--- config.mk ---
export PLATFORM = ihp-sg13g2
export DESIGN_NAME = i2s_tx_sched_flat
export DESIGN_NICKNAME = d
export VERILOG_FILES = /design/src/rtl/i2s_tx_sched_if.sv /design/src/rtl/i2s_tx_sched.sv /design/src/flat_wrapper.sv
export SDC_FILE = /design/constraint.sdc
export NUM_CORES = 1
export LEC_CHECK = 0
export ABC_AREA = 1
export BUFFER_PORTS_ARGS = -buffer_cell sg13g2_buf_2
export CAP_MARGIN = 10
export CORE_MARGIN = 17
export CORE_UTILIZATION = 30
export CTS_BUF_LIST = sg13g2_buf_16
export DETAILED_ROUTE_END_ITERATION = 10
export RECOVER_POWER = 100
export SKIP_CTS_REPAIR_TIMING = 1
export SLEW_MARGIN = 25
export SYNTH_ARGS = -nofsm -noshare
export SYNTH_HDL_FRONTEND = slang
export SYNTH_SLANG_ARGS = --single-unit
--- constraint.sdc ---
create_clock -name clk -period 2.2 [get_ports clk]
set_input_delay 0.44 -clock clk [delete_from_list [all_inputs] [get_ports clk]]
set_output_delay 0.44 -clock clk [all_outputs]
set_load 0.02 [all_outputs]
--- src/rtl/i2s_tx_sched_if.sv ---
// Sample-pair handshake between the synthesiser source and the I2S transmit scheduler.
interface i2s_tx_sched_if #(
    parameter int unsigned WIDTH = 24
);
    logic             s_valid;
    logic             s_ready;
    logic [WIDTH-1:0] s_left;
    logic [WIDTH-1:0] s_right;

    modport master (output s_valid, s_left, s_right, input s_ready);
    modport slave  (input s_valid, s_left, s_right, output s_ready);
endinterface

--- src/rtl/i2s_tx_sched.sv ---
// I2S transmit scheduler: NCO-derived MCLK/SCLK/LRCK, one-deep pair buffer, MSB-first I2S serialiser.
// Build option I2S_UNDERRUN_HOLD_EN: an underrun frame repeats the last transferred pair instead of zeros.
module i2s_tx_sched #(
    parameter int unsigned WIDTH    = 24,
    parameter logic [31:0] MCLK_INC = 32'd1055531163
) (
    input  logic          clk,
    input  logic          rst,
    input  logic          en,
    i2s_tx_sched_if.slave s,
    output logic          mclk,
    output logic          sclk,
    output logic          lrck,
    output logic          sdata,
    output logic          underrun
);
    localparam logic [1:0] ST_OFF   = 2'd0;
    localparam logic [1:0] ST_PRIME = 2'd1;
    localparam logic [1:0] ST_RUN   = 2'd2;

    logic [1:0]       state_q, state_d;
    logic [31:0]      acc_q, acc_d;
    logic             mclk_q, mclk_d;
    logic [7:0]       bcnt_q, bcnt_d;
    logic             sdata_q, sdata_d;
    logic             underrun_q, underrun_d;
    logic             hold_full_q, hold_full_d;
    logic [WIDTH-1:0] hold_l_q, hold_l_d, hold_r_q, hold_r_d;
    logic [WIDTH-1:0] sr_l_q, sr_l_d, sr_r_q, sr_r_d;
`ifdef I2S_UNDERRUN_HOLD_EN
    logic [WIDTH-1:0] last_l_q, last_l_d, last_r_q, last_r_d;
`endif

    logic [32:0] acc_sum;
    logic [7:0]  bcnt_inc;
    logic        carry, rise, fall_ev, frame_start, accept;
    logic [4:0]  slot;

    assign s.s_ready = en && !rst && !hold_full_q;
    assign accept    = s.s_valid && en && !rst && !hold_full_q;

    always_comb begin
        acc_sum     = {1'b0, acc_q} + {1'b0, MCLK_INC};
        carry       = acc_sum[32];
        rise        = carry && !mclk_q;
        bcnt_inc    = bcnt_q + 8'd1;
        fall_ev     = rise && (bcnt_q[1:0] == 2'b11);
        frame_start = rise && (bcnt_q == 8'hFF);
        slot        = bcnt_inc[6:2];

        state_d     = state_q;
        acc_d       = acc_sum[31:0];
        mclk_d      = mclk_q ^ carry;
        bcnt_d      = rise ? bcnt_inc : bcnt_q;
        sdata_d     = sdata_q;
        underrun_d  = 1'b0;
        hold_full_d = hold_full_q;
        hold_l_d    = hold_l_q;
        hold_r_d    = hold_r_q;
        sr_l_d      = sr_l_q;
        sr_r_d      = sr_r_q;
`ifdef I2S_UNDERRUN_HOLD_EN
        last_l_d    = last_l_q;
        last_r_d    = last_r_q;
`endif

        case (state_q)
            ST_OFF:   state_d = ST_PRIME;
            ST_PRIME: if (frame_start) state_d = ST_RUN;
            default:  state_d = ST_RUN;
        endcase

        if (fall_ev) begin
            sdata_d = 1'b0;
            if (frame_start) begin
                if (hold_full_q) begin
                    sr_l_d = hold_l_q;
                    sr_r_d = hold_r_q;
`ifdef I2S_UNDERRUN_HOLD_EN
                    last_l_d = hold_l_q;
                    last_r_d = hold_r_q;
`endif
                end else begin
                    // The priming frame's boundary is never reported as an underrun.
                    underrun_d = (state_q == ST_RUN);
`ifdef I2S_UNDERRUN_HOLD_EN
                    sr_l_d = last_l_q;
                    sr_r_d = last_r_q;
`else
                    sr_l_d = '0;
                    sr_r_d = '0;
`endif
                end
            end else if (slot != 5'd0 && 32'(slot) <= WIDTH) begin
                if (bcnt_inc[7]) {sdata_d, sr_r_d} = {sr_r_q, 1'b0};
                else             {sdata_d, sr_l_d} = {sr_l_q, 1'b0};
            end
        end

        // The frame transfer above used the buffer as it stood before this cycle's acceptance.
        if (accept) begin
            hold_full_d = 1'b1;
            hold_l_d    = s.s_left;
            hold_r_d    = s.s_right;
        end else if (frame_start) begin
            hold_full_d = 1'b0;
        end

        if (rst || !en) begin
            state_d     = ST_OFF;
            acc_d       = '0;
            mclk_d      = 1'b0;
            bcnt_d      = '0;
            sdata_d     = 1'b0;
            underrun_d  = 1'b0;
            hold_full_d = 1'b0;
            hold_l_d    = '0;
            hold_r_d    = '0;
            sr_l_d      = '0;
            sr_r_d      = '0;
`ifdef I2S_UNDERRUN_HOLD_EN
            last_l_d    = '0;
            last_r_d    = '0;
`endif
        end
    end

    always_ff @(posedge clk) begin
        state_q     <= state_d;
        acc_q       <= acc_d;
        mclk_q      <= mclk_d;
        bcnt_q      <= bcnt_d;
        sdata_q     <= sdata_d;
        underrun_q  <= underrun_d;
        hold_full_q <= hold_full_d;
        hold_l_q    <= hold_l_d;
        hold_r_q    <= hold_r_d;
        sr_l_q      <= sr_l_d;
        sr_r_q      <= sr_r_d;
`ifdef I2S_UNDERRUN_HOLD_EN
        last_l_q    <= last_l_d;
        last_r_q    <= last_r_d;
`endif
    end

    assign mclk     = mclk_q;
    assign sclk     = bcnt_q[1];
    assign lrck     = bcnt_q[7];
    assign sdata    = sdata_q;
    assign underrun = underrun_q;
endmodule

--- src/flat_wrapper.sv ---
// flat-port wrapper written by rule: the top's interface ports become plain ports
module i2s_tx_sched_flat 
#(
    parameter int unsigned WIDTH    = 24,
    parameter logic [31:0] MCLK_INC = 32'd1055531163
)
  (clk, rst, en, mclk, sclk, lrck, sdata, underrun, s_s_valid, s_s_left, s_s_right, s_s_ready);
  i2s_tx_sched_if #(.WIDTH(WIDTH)) s_i ();
  input  logic clk;
  input  logic rst;
  input  logic en;
  output logic mclk;
  output logic sclk;
  output logic lrck;
  output logic sdata;
  output logic underrun;
  input wire logic [$bits(s_i.s_valid)-1:0] s_s_valid;
  input wire logic [$bits(s_i.s_left)-1:0] s_s_left;
  input wire logic [$bits(s_i.s_right)-1:0] s_s_right;
  output wire logic [$bits(s_i.s_ready)-1:0] s_s_ready;
  assign s_i.s_valid = s_s_valid;
  assign s_i.s_left = s_s_left;
  assign s_i.s_right = s_s_right;
  assign s_s_ready = s_i.s_ready;
  i2s_tx_sched #(.WIDTH(WIDTH), .MCLK_INC(MCLK_INC)) u_core (.clk(clk), .rst(rst), .en(en), .s(s_i), .mclk(mclk), .sclk(sclk), .lrck(lrck), .sdata(sdata), .underrun(underrun));
endmodule
==> results of run 1 <==
-- final cells by class --
class / count / area, um2
inverter: 126 / 688
fill: 2712 / 25500
timing repair buffer: 144 / 1160
clock inverter: 14 / 76.2
multi-input combinational: 592 / 4870
tie: 142 / 1030
sequential: 142 / 6960
clock buffer: 49 / 2220
-- power by group through the flow --
stage	sequential [uW]	clock, uW	combinational (uW)
after floorplan	3610	0	122
after global placement	3620	0	188
after detailed placement	3620	0	190
after CTS	3600	4400	191
after global routing	3600	4540	219
final	3600	4350	189
-- state kept, by name (all words and copies together) (netlist names) --
register,count
u_core.acc_q,32
u_core.bcnt_q,8
u_core.hold_full_q,1
u_core.hold_l_q,24
u_core.hold_r_q,24
u_core.mclk,1
u_core.sdata,1
u_core.sr_l_q,24
u_core.sr_r_q,24
u_core.state_q,2
u_core.underrun,1
-- logic make-up after synthesis --
| kind of cell | share of synthesized area (%) |
|---|---|
| buf+inv | 9.42 |
| other cells | 0.0554 |
| xor+xnor | 0.554 |
| flops | 53.1 |
| simple gates | 30.8 |
| compound gates | 5.99 |
-- placed cells by master (no fill, tap or decap), types with 23 or more instances in the layout --
master	instances
tiehi	142
buf_2	65
dfrbpq_1	142
buf_16	49
nor2_1	122
a21oi_1	27
o21ai_1	58
inv_1	139
buf_1	79
nand2_1	208
nor3_1	23
nand3_1	100
-- stage by stage --
| stage | instances | hold WS, ns |
|---|---|---|
| 4_1_cts | 1208 | 0.272 |
| 3_3_place_gp | 1145 | 0.260 |
| 2_1_floorplan | 1057 | 0.246 |
| 5_1_grt | 1209 | 0.274 |
| 3_5_place_dp | 1145 | 0.265 |
| 6_report | 1209 | 0.269 |
-- worst min-delay path by stage --
stage / from / to / slack, ns / depth (start not counted)
2_1_floorplan: u_core.acc_q[0]$_SDFF_PP0_ / u_core.acc_q[0]$_SDFF_PP0_ / 0.25 / 1
3_3_place_gp: u_core.acc_q[0]$_SDFF_PP0_ / u_core.acc_q[0]$_SDFF_PP0_ / 0.26 / 1
3_5_place_dp: u_core.acc_q[0]$_SDFF_PP0_ / u_core.acc_q[0]$_SDFF_PP0_ / 0.27 / 1
4_1_cts: u_core.acc_q[0]$_SDFF_PP0_ / u_core.acc_q[0]$_SDFF_PP0_ / 0.27 / 1
5_1_grt: s_s_left[13] / u_core.hold_l_q[13]$_SDFFE_PP0P_ / 0.27 / 3
6_report: u_core.acc_q[0]$_SDFF_PP0_ / u_core.acc_q[0]$_SDFF_PP0_ / 0.27 / 1
-- worst max-delay path, stage by stage, from the launching register on --
cell      delay, ns
dfrbpq_1       0.18
inv_1          0.04
nand2_1        0.07
nand2_2        0.07
nand2_2        0.06
nand2_1        0.06
nand2_2        0.06
nand2_2        0.05
nand2_2        0.05
nand2_2        0.06
nand2_2        0.05
nand2_2        0.07
nand3_1        0.10
nand3_1        0.17
nor3_2         0.16
nand3_1        0.13
buf_1          0.17
buf_2          0.16
nand2_2        0.04
nand2_1        0.05
nor2_1         0.08
-- routing by layer --
layer	part of all wire (%)	up-vias
Metal1	-	3393
Metal2	56	2392
Metal3	43	48
Metal4	1.3	2
Metal5	0.014	-
==> flow_summary.toml, run 1 <==
[run_status]
status = "finished with violations"
failed_checks = "max-fanout violations"

[timing]
drv_slew = 0
setup_viol = 0
rsz0062_at_grt = "yes"
final-hold-violation-count = 0
finClkSkew_ns = 0.0163
drv_fanout = 1
worst_slack_ns = 0.207
maxClockFrequency_ghz = 0.502
worst_pin_slew_ns = 0.235
post-route-period-util_pct = 90.6
fin_setup_tns_ns = 0
maxSlewHeadroom_pct = 90.6
finalCriticalPeriod_ns = 1.99

[setup_path]
worstSetupStartpointType = "flip-flop"
critPathCapture = "u_core.sr_l_q[15]$_SDFFE_PP0P_"
crit_arrival_ns = 2.15
reg2reg_to = "u_core.sr_l_q[15]$_SDFFE_PP0P_"
reg2reg_depth = 20
crit_start = "u_core.acc_q[0]$_SDFF_PP0_"
critPathCaptureType = "flip-flop"
rrSetupSlack_ns = 0.21
worst-path-max-fanout = 8
cp.required_ns = 2.36
critPathKind = "reg2reg"
r2r_start = "u_core.acc_q[0]$_SDFF_PP0_"

[pwr]
net-switching-power_uw = 1260
pwr-share-comb_pct = 2.3
peakVddDrop_mv = 5.21
cellPowerDensity_mw_per_mm2 = 479
seqPwrFrac_pct = 44.2
swShare_pct = 15.4
p_clk_share_pct = 53.4
power.total_uw = 8140
leakagePower_uw = 1.68
p_int_uw = 6880

[global_routing]
grt_first_pass_wirelength_mm = 35.5
busiest_layer = "Metal2"
metal3_usage_pct = 7.89
metal2_usage_pct = 12.6
overflow = 0
metal4_usage_pct = 0.0370
globalRouteTotalUtil_pct = 5.00
antenna_found_initial = 0
grt_pass1_vias = 6085
grt_max_degree = 17

[drt]
wl_metal2_mm = 11.9
dr_wl_metal3_mm = 9.01
vias = 5835
postRouteAntennaNets = 0
wl_per_cell_um = 17.5
viasPerCell = 4.83
metal4_length_um = 282
dr.pass1.iters = 4
drc = 0
first_iter_violations = 200
drt_wl_total_mm = 21.2

[cells_and_area]
drive_above_1_share_pct = 11.7
nets = 1249
final_util_pct = 40.0
syn_to_final_growth_pct = 29.9
antennaDiodeCount = 0
final_area_mm2 = 0.0170

[clock_tree]
clock_sinks = 142
numCtsBuffers = 49
cts-root-buf = "buf_16"
path_clk_slew_ns = 0.02
cts-htree-levels = 5
cts_buffer_depth = 3
clk_latency_ns = 0.29
tritoncts = "done"

[run]
maxCapViolCount = 0

[floorplan]
io_pins = 58
fp.coreArea_mm2 = 0.0425
die_area_mm2 = 0.0590
taps = 0
rows = 54
die_w_um = 243
start_util_pct = 30.8
die_h_um = 243

[synthesis]
synth_top_area_share_pct = 53.1
ys_seq_area_share_pct = 53.1
netlist_instances = 916
synth_cell_types = 26
synth_ff_type = "dfrbpq_1"
synthTopCellsByCount = "201 x nand2_1, 142 x dfrbpq_1, 125 x inv_1"
yosys.area.top_type = "dfrbpq_1"
synth_most_common_cell = "nand2_1"
avgSynthCellArea_um2 = 14.3
yosys_warnings = 1
yosys_register_bits = 142
syn_area_mm2 = 0.0131
synth.area.top_cells = "dfrbpq_1 53%, nand2_1 11%, nand3_1 6.9%"

[placement]
hpwl_mm = 15.9
io_buffers = 57
gp_congestion = 0.488
dp_slack_ns = 0.188
placed_area_mm2 = 0.0148

[min_path]
hp-class = "reg2reg"
(Power assumes the default switching activity.)
==> run 2, diff against run 1 <==
- PLACE_DENSITY: unset -> 0.49
==> flow_summary.toml, run 2 (synthesized netlist as in run 1, its figures left out) <==
[pwr]
swShare_pct = 15.6
p_clk_share_pct = 53.5
power.total_uw = 8160
p_int_uw = 6880
pwr-share-comb_pct = 2.3
peakVddDrop_mv = 16.8
net-switching-power_uw = 1270
leakagePower_uw = 1.67
cellPowerDensity_mw_per_mm2 = 476
seqPwrFrac_pct = 44.1

[timing]
maxClockFrequency_ghz = 0.508
drv_slew = 0
drv_fanout = 1
setup_viol = 0
finalCriticalPeriod_ns = 1.97
finClkSkew_ns = 0.0106
post-route-period-util_pct = 89.5
worst_pin_slew_ns = 0.215
maxSlewHeadroom_pct = 91.4
rsz0062_at_grt = "yes"
final-hold-violation-count = 0

[clock_tree]
tritoncts = "done"
clock_sinks = 142
cts-htree-levels = 5
numCtsBuffers = 49
cts-root-buf = "buf_16"
clk_latency_ns = 0.29
path_clk_slew_ns = 0.02
cts_buffer_depth = 3

[cells_and_area]
final_util_pct = 40.3
antennaDiodeCount = 0
nets = 1258
n_fill_cell = 2749
mostFrequentLayoutCells = "201 x nand2_1, 142 x dfrbpq_1, 142 x tiehi, 139 x inv_1, 122 x nor2_1"
syn_to_final_growth_pct = 31.0
regMostFlops = "u_core.acc_q"
largest_reg_flops = 32
drive_above_1_share_pct = 12.6
stdcell_count = 1218
final_common_cell = "nand2_1"

[drt]
first_iter_violations = 187
dr.pass1.iters = 4
vias = 5874
viasPerCell = 4.82
postRouteAntennaNets = 0
drt_wl_total_mm = 21.6
wl_per_cell_um = 17.7
drc = 0

[run_status]
failed_checks = "max-fanout violations"
status = "finished with violations"

[setup_path]
cp.required_ns = 2.36
critical-path-top-delay-family = "simple AND/OR/NAND/NOR gates"
path_buf_inv = 4
rrSetupSlack_ns = 0.23
worstSetupStartpointType = "flip-flop"
crit_arrival_ns = 2.13
critPathCaptureType = "flip-flop"
cp_common_cell = "nand2_2"
cpPeakStageDelay_ns = 0.19
worst-path-max-fanout = 6
critPathKind = "reg2reg"
critPathSlowestCell = "dfrbpq_1"
path_cells = "inv_1 > nand2_2 > nand2_2 > nand2_2 > nand2_1 > nand2_2 > nand2_2 > nand2_2 > nand2_2 > nand2_2 > nand2_2 > nand3_1 > nand3_1 > nor3_2 > nand3_1 > buf_4 > buf_4 > buf_1 > nand2_2 > nand2_1 > nor2_1"

[floorplan]
io_pins = 58
die_w_um = 243
taps = 0
die_h_um = 243
die_area_mm2 = 0.0590
start_util_pct = 30.8
rows = 54
fp.coreArea_mm2 = 0.0425

[min_path]
hp-class = "reg2reg"

[run]
maxCapViolCount = 0

[global_routing]
grt_pass1_vias = 6025
antenna_found_initial = 0
grt_max_degree = 17
grt_first_pass_wirelength_mm = 35.3
overflow = 0
globalRouteTotalUtil_pct = 5.03

[placement]
hpwl_mm = 16.0
place_inst = 1146
gp_congestion = 0.479
io_buffers = 57
-- run 2: area by class of cell --
class | instances | area [um2] | share of cell area (%)
clock buffer | 49 | 2220 | 13.0
multi-input combinational | 592 | 4900 | 28.6
inverter | 126 | 688 | 4.01
sequential | 142 | 6960 | 40.6
clock inverter | 14 | 76.2 | 0.444
timing repair buffer | 153 | 1280 | 7.45
tie | 142 | 1030 | 6.01
-- run 2: power groups by stage --
| stage | clock, uW | sequential (uW) | combinational [uW] |
|---|---|---|---|
| 2_1_floorplan | 0 | 3610 | 122 |
| 3_3_place_gp | 0 | 3620 | 189 |
| 3_5_place_dp | 0 | 3620 | 189 |
| 4_1_cts | 4440 | 3600 | 190 |
| 5_1_grt | 4570 | 3600 | 223 |
| 6_report | 4370 | 3600 | 191 |
-- run 2: per-stage QoR --
step / instance area [um2] / setup slack, ns / hold slack [ns] / setup TNS, ns
final: 17100 / 0.230 / 0.266 / 0
after global routing: 17100 / -0.0295 / 0.293 / -0.392
after CTS: 17100 / 0.172 / 0.271 / 0
after detailed placement: 14800 / 0.189 / 0.264 / 0
after global placement: 14800 / 0.266 / 0.256 / 0
after floorplan: 14100 / 0.583 / 0.246 / 0
-- run 2: path summary, 6_finish.rpt --
kind,startpoint,endpoint,cells after the start
hold reg to reg,u_core.acc_q[0]$_SDFF_PP0_,u_core.acc_q[0]$_SDFF_PP0_,1
setup reg to reg,u_core.acc_q[0]$_SDFF_PP0_,u_core.sr_r_q[8]$_SDFFE_PP0P_,21
hold / removal,u_core.acc_q[0]$_SDFF_PP0_,u_core.acc_q[0]$_SDFF_PP0_,1
setup / recovery,u_core.acc_q[0]$_SDFF_PP0_,u_core.sr_r_q[8]$_SDFFE_PP0P_,21
-- run 2: routing by layer --
layer | track usage (%) | wire (um)
Metal3 | 8.69 | 9990
Metal5 | 0 | 0
Metal4 | 0 | 130
Metal2 | 11.7 | 11500
-- run 2: worst register-to-register path, stage by stage (launching register included) --
cell      delay, ns
dfrbpq_1       0.19
inv_1          0.05
nand2_2        0.05
nand2_2        0.06
nand2_2        0.05
nand2_1        0.06
nand2_2        0.06
nand2_2        0.05
nand2_2        0.05
nand2_2        0.06
nand2_2        0.05
nand2_2        0.07
nand3_1        0.10
nand3_1        0.18
nor3_2         0.18
nand3_1        0.12
buf_4          0.10
buf_4          0.09
buf_1          0.12
nand2_2        0.04
nand2_1        0.05
nor2_1         0.07
==> run 3, diff against run 2 <==
- ABC_AREA: 1 -> unset
- CTS_CLUSTER_SIZE: unset -> 8
==> flow_summary.toml, run 3 <==
[clock_tree]
clk_latency_ns = 0.28
path_clk_slew_ns = 0.02
cts-htree-levels = 5
cts_buffer_depth = 3
clock_sinks = 142
cts-root-buf = "buf_16"
numCtsBuffers = 49
tritoncts = "done"

[setup_path]
critPathKind = "reg2reg"
worst-path-max-fanout = 8
worstSetupStartpointType = "flip-flop"
cp.required_ns = 2.34
critPathCaptureType = "flip-flop"
critPathSlowestCell = "a221oi_1"
path_cells = "o21ai_1 > a21oi_2 > a221oi_1 > or3_1 > buf_1 > buf_1 > nand3_1 > a221oi_1"
cpPeakStageDelay_ns = 0.36
crit_arrival_ns = 2.12

[synthesis]
netlist_instances = 836
syn_area_mm2 = 0.0139
synth_ff_type = "dfrbpq_1"
synth.area.top_cells = "dfrbpq_1 50%, a221oi_1 9.8%, nand3_1 6.7%"
synth_cell_types = 36
synth_top_area_share_pct = 50.1
ys_seq_area_share_pct = 50.1
synthTopCellsByCount = "142 x dfrbpq_1, 104 x inv_1, 103 x nand3_1"
yosys_register_bits = 142
avgSynthCellArea_um2 = 16.6
synth_most_common_cell = "dfrbpq_1"
yosys.area.top_type = "dfrbpq_1"
yosys_warnings = 1

[placement]
placed_area_mm2 = 0.0153
gp_congestion = 0.488
hpwl_mm = 19.5
io_buffers = 57

[pwr]
net-switching-power_uw = 1340
p_clk_share_pct = 53.0
swShare_pct = 16.3
peakVddDrop_mv = 5.47
pwr-share-comb_pct = 3.3
leakagePower_uw = 1.83
cellPowerDensity_mw_per_mm2 = 470
seqPwrFrac_pct = 43.6
p_int_uw = 6910

[floorplan]
die_area_mm2 = 0.0621
fp.coreArea_mm2 = 0.0454
io_pins = 58
die_w_um = 249
start_util_pct = 30.6
taps = 0
rows = 56
die_h_um = 249

[drt]
dr.pass1.iters = 4
drc = 0
wl_per_cell_um = 23.4
viasPerCell = 5.67
first_iter_violations = 190
postRouteAntennaNets = 0
vias = 6363
drt_wl_total_mm = 26.3

[timing]
setup_viol = 0
post-route-period-util_pct = 90.0
maxClockFrequency_ghz = 0.505
drv_fanout = 1
finClkSkew_ns = 0.00560
rsz0062_at_grt = "no"
drv_slew = 0
worst_pin_slew_ns = 0.557
final-hold-violation-count = 0
fin_setup_tns_ns = 0
finalCriticalPeriod_ns = 1.98
maxSlewHeadroom_pct = 77.8

[global_routing]
globalRouteTotalUtil_pct = 5.73
grt_pass1_vias = 6739
overflow = 0
antenna_found_initial = 0
grt_first_pass_wirelength_mm = 42.6
grt_max_degree = 17

[run]
maxCapViolCount = 0

[run_status]
failed_checks = "max-fanout violations"
status = "finished with violations"

[cells_and_area]
regMostFlops = "u_core.acc_q"
syn_to_final_growth_pct = 26.2
final_area_mm2 = 0.0175
drive_above_1_share_pct = 9.71
largest_reg_flops = 32
mostFrequentLayoutCells = "142 x dfrbpq_1, 142 x tiehi, 118 x inv_1, 112 x buf_1, 103 x nand3_1"
nets = 1163
final_util_pct = 38.6
antennaDiodeCount = 0

[min_path]
hp-class = "reg2reg"
[run 3: layout make-up]
class / instances / area [um2]
fill: 2895 / 27900
sequential: 142 / 6960
multi-input combinational: 505 / 5370
clock buffer: 49 / 2220
timing repair buffer: 167 / 1330
tie: 142 / 1030
inverter: 104 / 566
clock inverter: 14 / 76.2
[run 3: through the flow]
stage | std cells | setup WS, ns | hold slack (ns) | total power (uW)
2_1_floorplan | 977 | 0.689 | 0.258 | 3800
3_3_place_gp | 1060 | 0.327 | 0.277 | 3900
3_5_place_dp | 1060 | 0.262 | 0.281 | 3900
4_1_cts | 1123 | 0.229 | 0.270 | 8320
5_1_grt | 1123 | 0.0313 | 0.299 | 8490
6_report | 1123 | 0.219 | 0.284 | 8250
[run 3: kinds of logic (layout without fill, tap and decap cells)]
logic type                Yosys count  after routing  synth area share [%]
other                               1            142                0.0522
AOI/OAI and AO/OA                 187            187                  16.0
xor gates and xnor gates           18             18                  1.88
DFF                               142            142                  50.1
and+or+nand+nor                   287            287                  19.1
muxes                              13             13                  1.70
buffers and inverters             188            334                  11.2
[run 3: critical path, delay by kind of cell, from the launching register on]
family	cells	cell delay [ns]
and+or+nand+nor	2	0.41
AOI/OAI and AO/OA	4	0.85
DFF	1	0.20
buffers and inverters	2	0.39
[run 3: per-layer routing]
metal	GRT usage, %	vias to the layer above	wire length, um
Metal2	13.8	2844	14300
Metal1	-	3476	-
Metal3	9.51	41	11800
Metal4	0	2	126
Metal5	0	-	5
[run 3: path summary, 6_finish.rpt]
check             slack (ns)                            start                               to  depth (start not counted)
setup / recovery        0.22       u_core.acc_q[0]$_SDFF_PP0_   u_core.sr_l_q[11]$_SDFFE_PP0P_                          8
hold reg to reg         0.28  u_core.hold_l_q[8]$_SDFFE_PP0P_  u_core.hold_l_q[8]$_SDFFE_PP0P_                          2
hold / removal          0.28  u_core.hold_l_q[8]$_SDFFE_PP0P_  u_core.hold_l_q[8]$_SDFFE_PP0P_                          2
setup reg to reg        0.22       u_core.acc_q[0]$_SDFF_PP0_   u_core.sr_l_q[11]$_SDFFE_PP0P_                          8
[run 3: power by group through the flow]
stage	clock, uW	sequential (uW)	combinational, uW
2_1_floorplan	0	3610	190
5_1_grt	4570	3600	315
4_1_cts	4440	3600	278
6_report	4380	3600	275
3_5_place_dp	0	3620	276
3_3_place_gp	0	3620	277
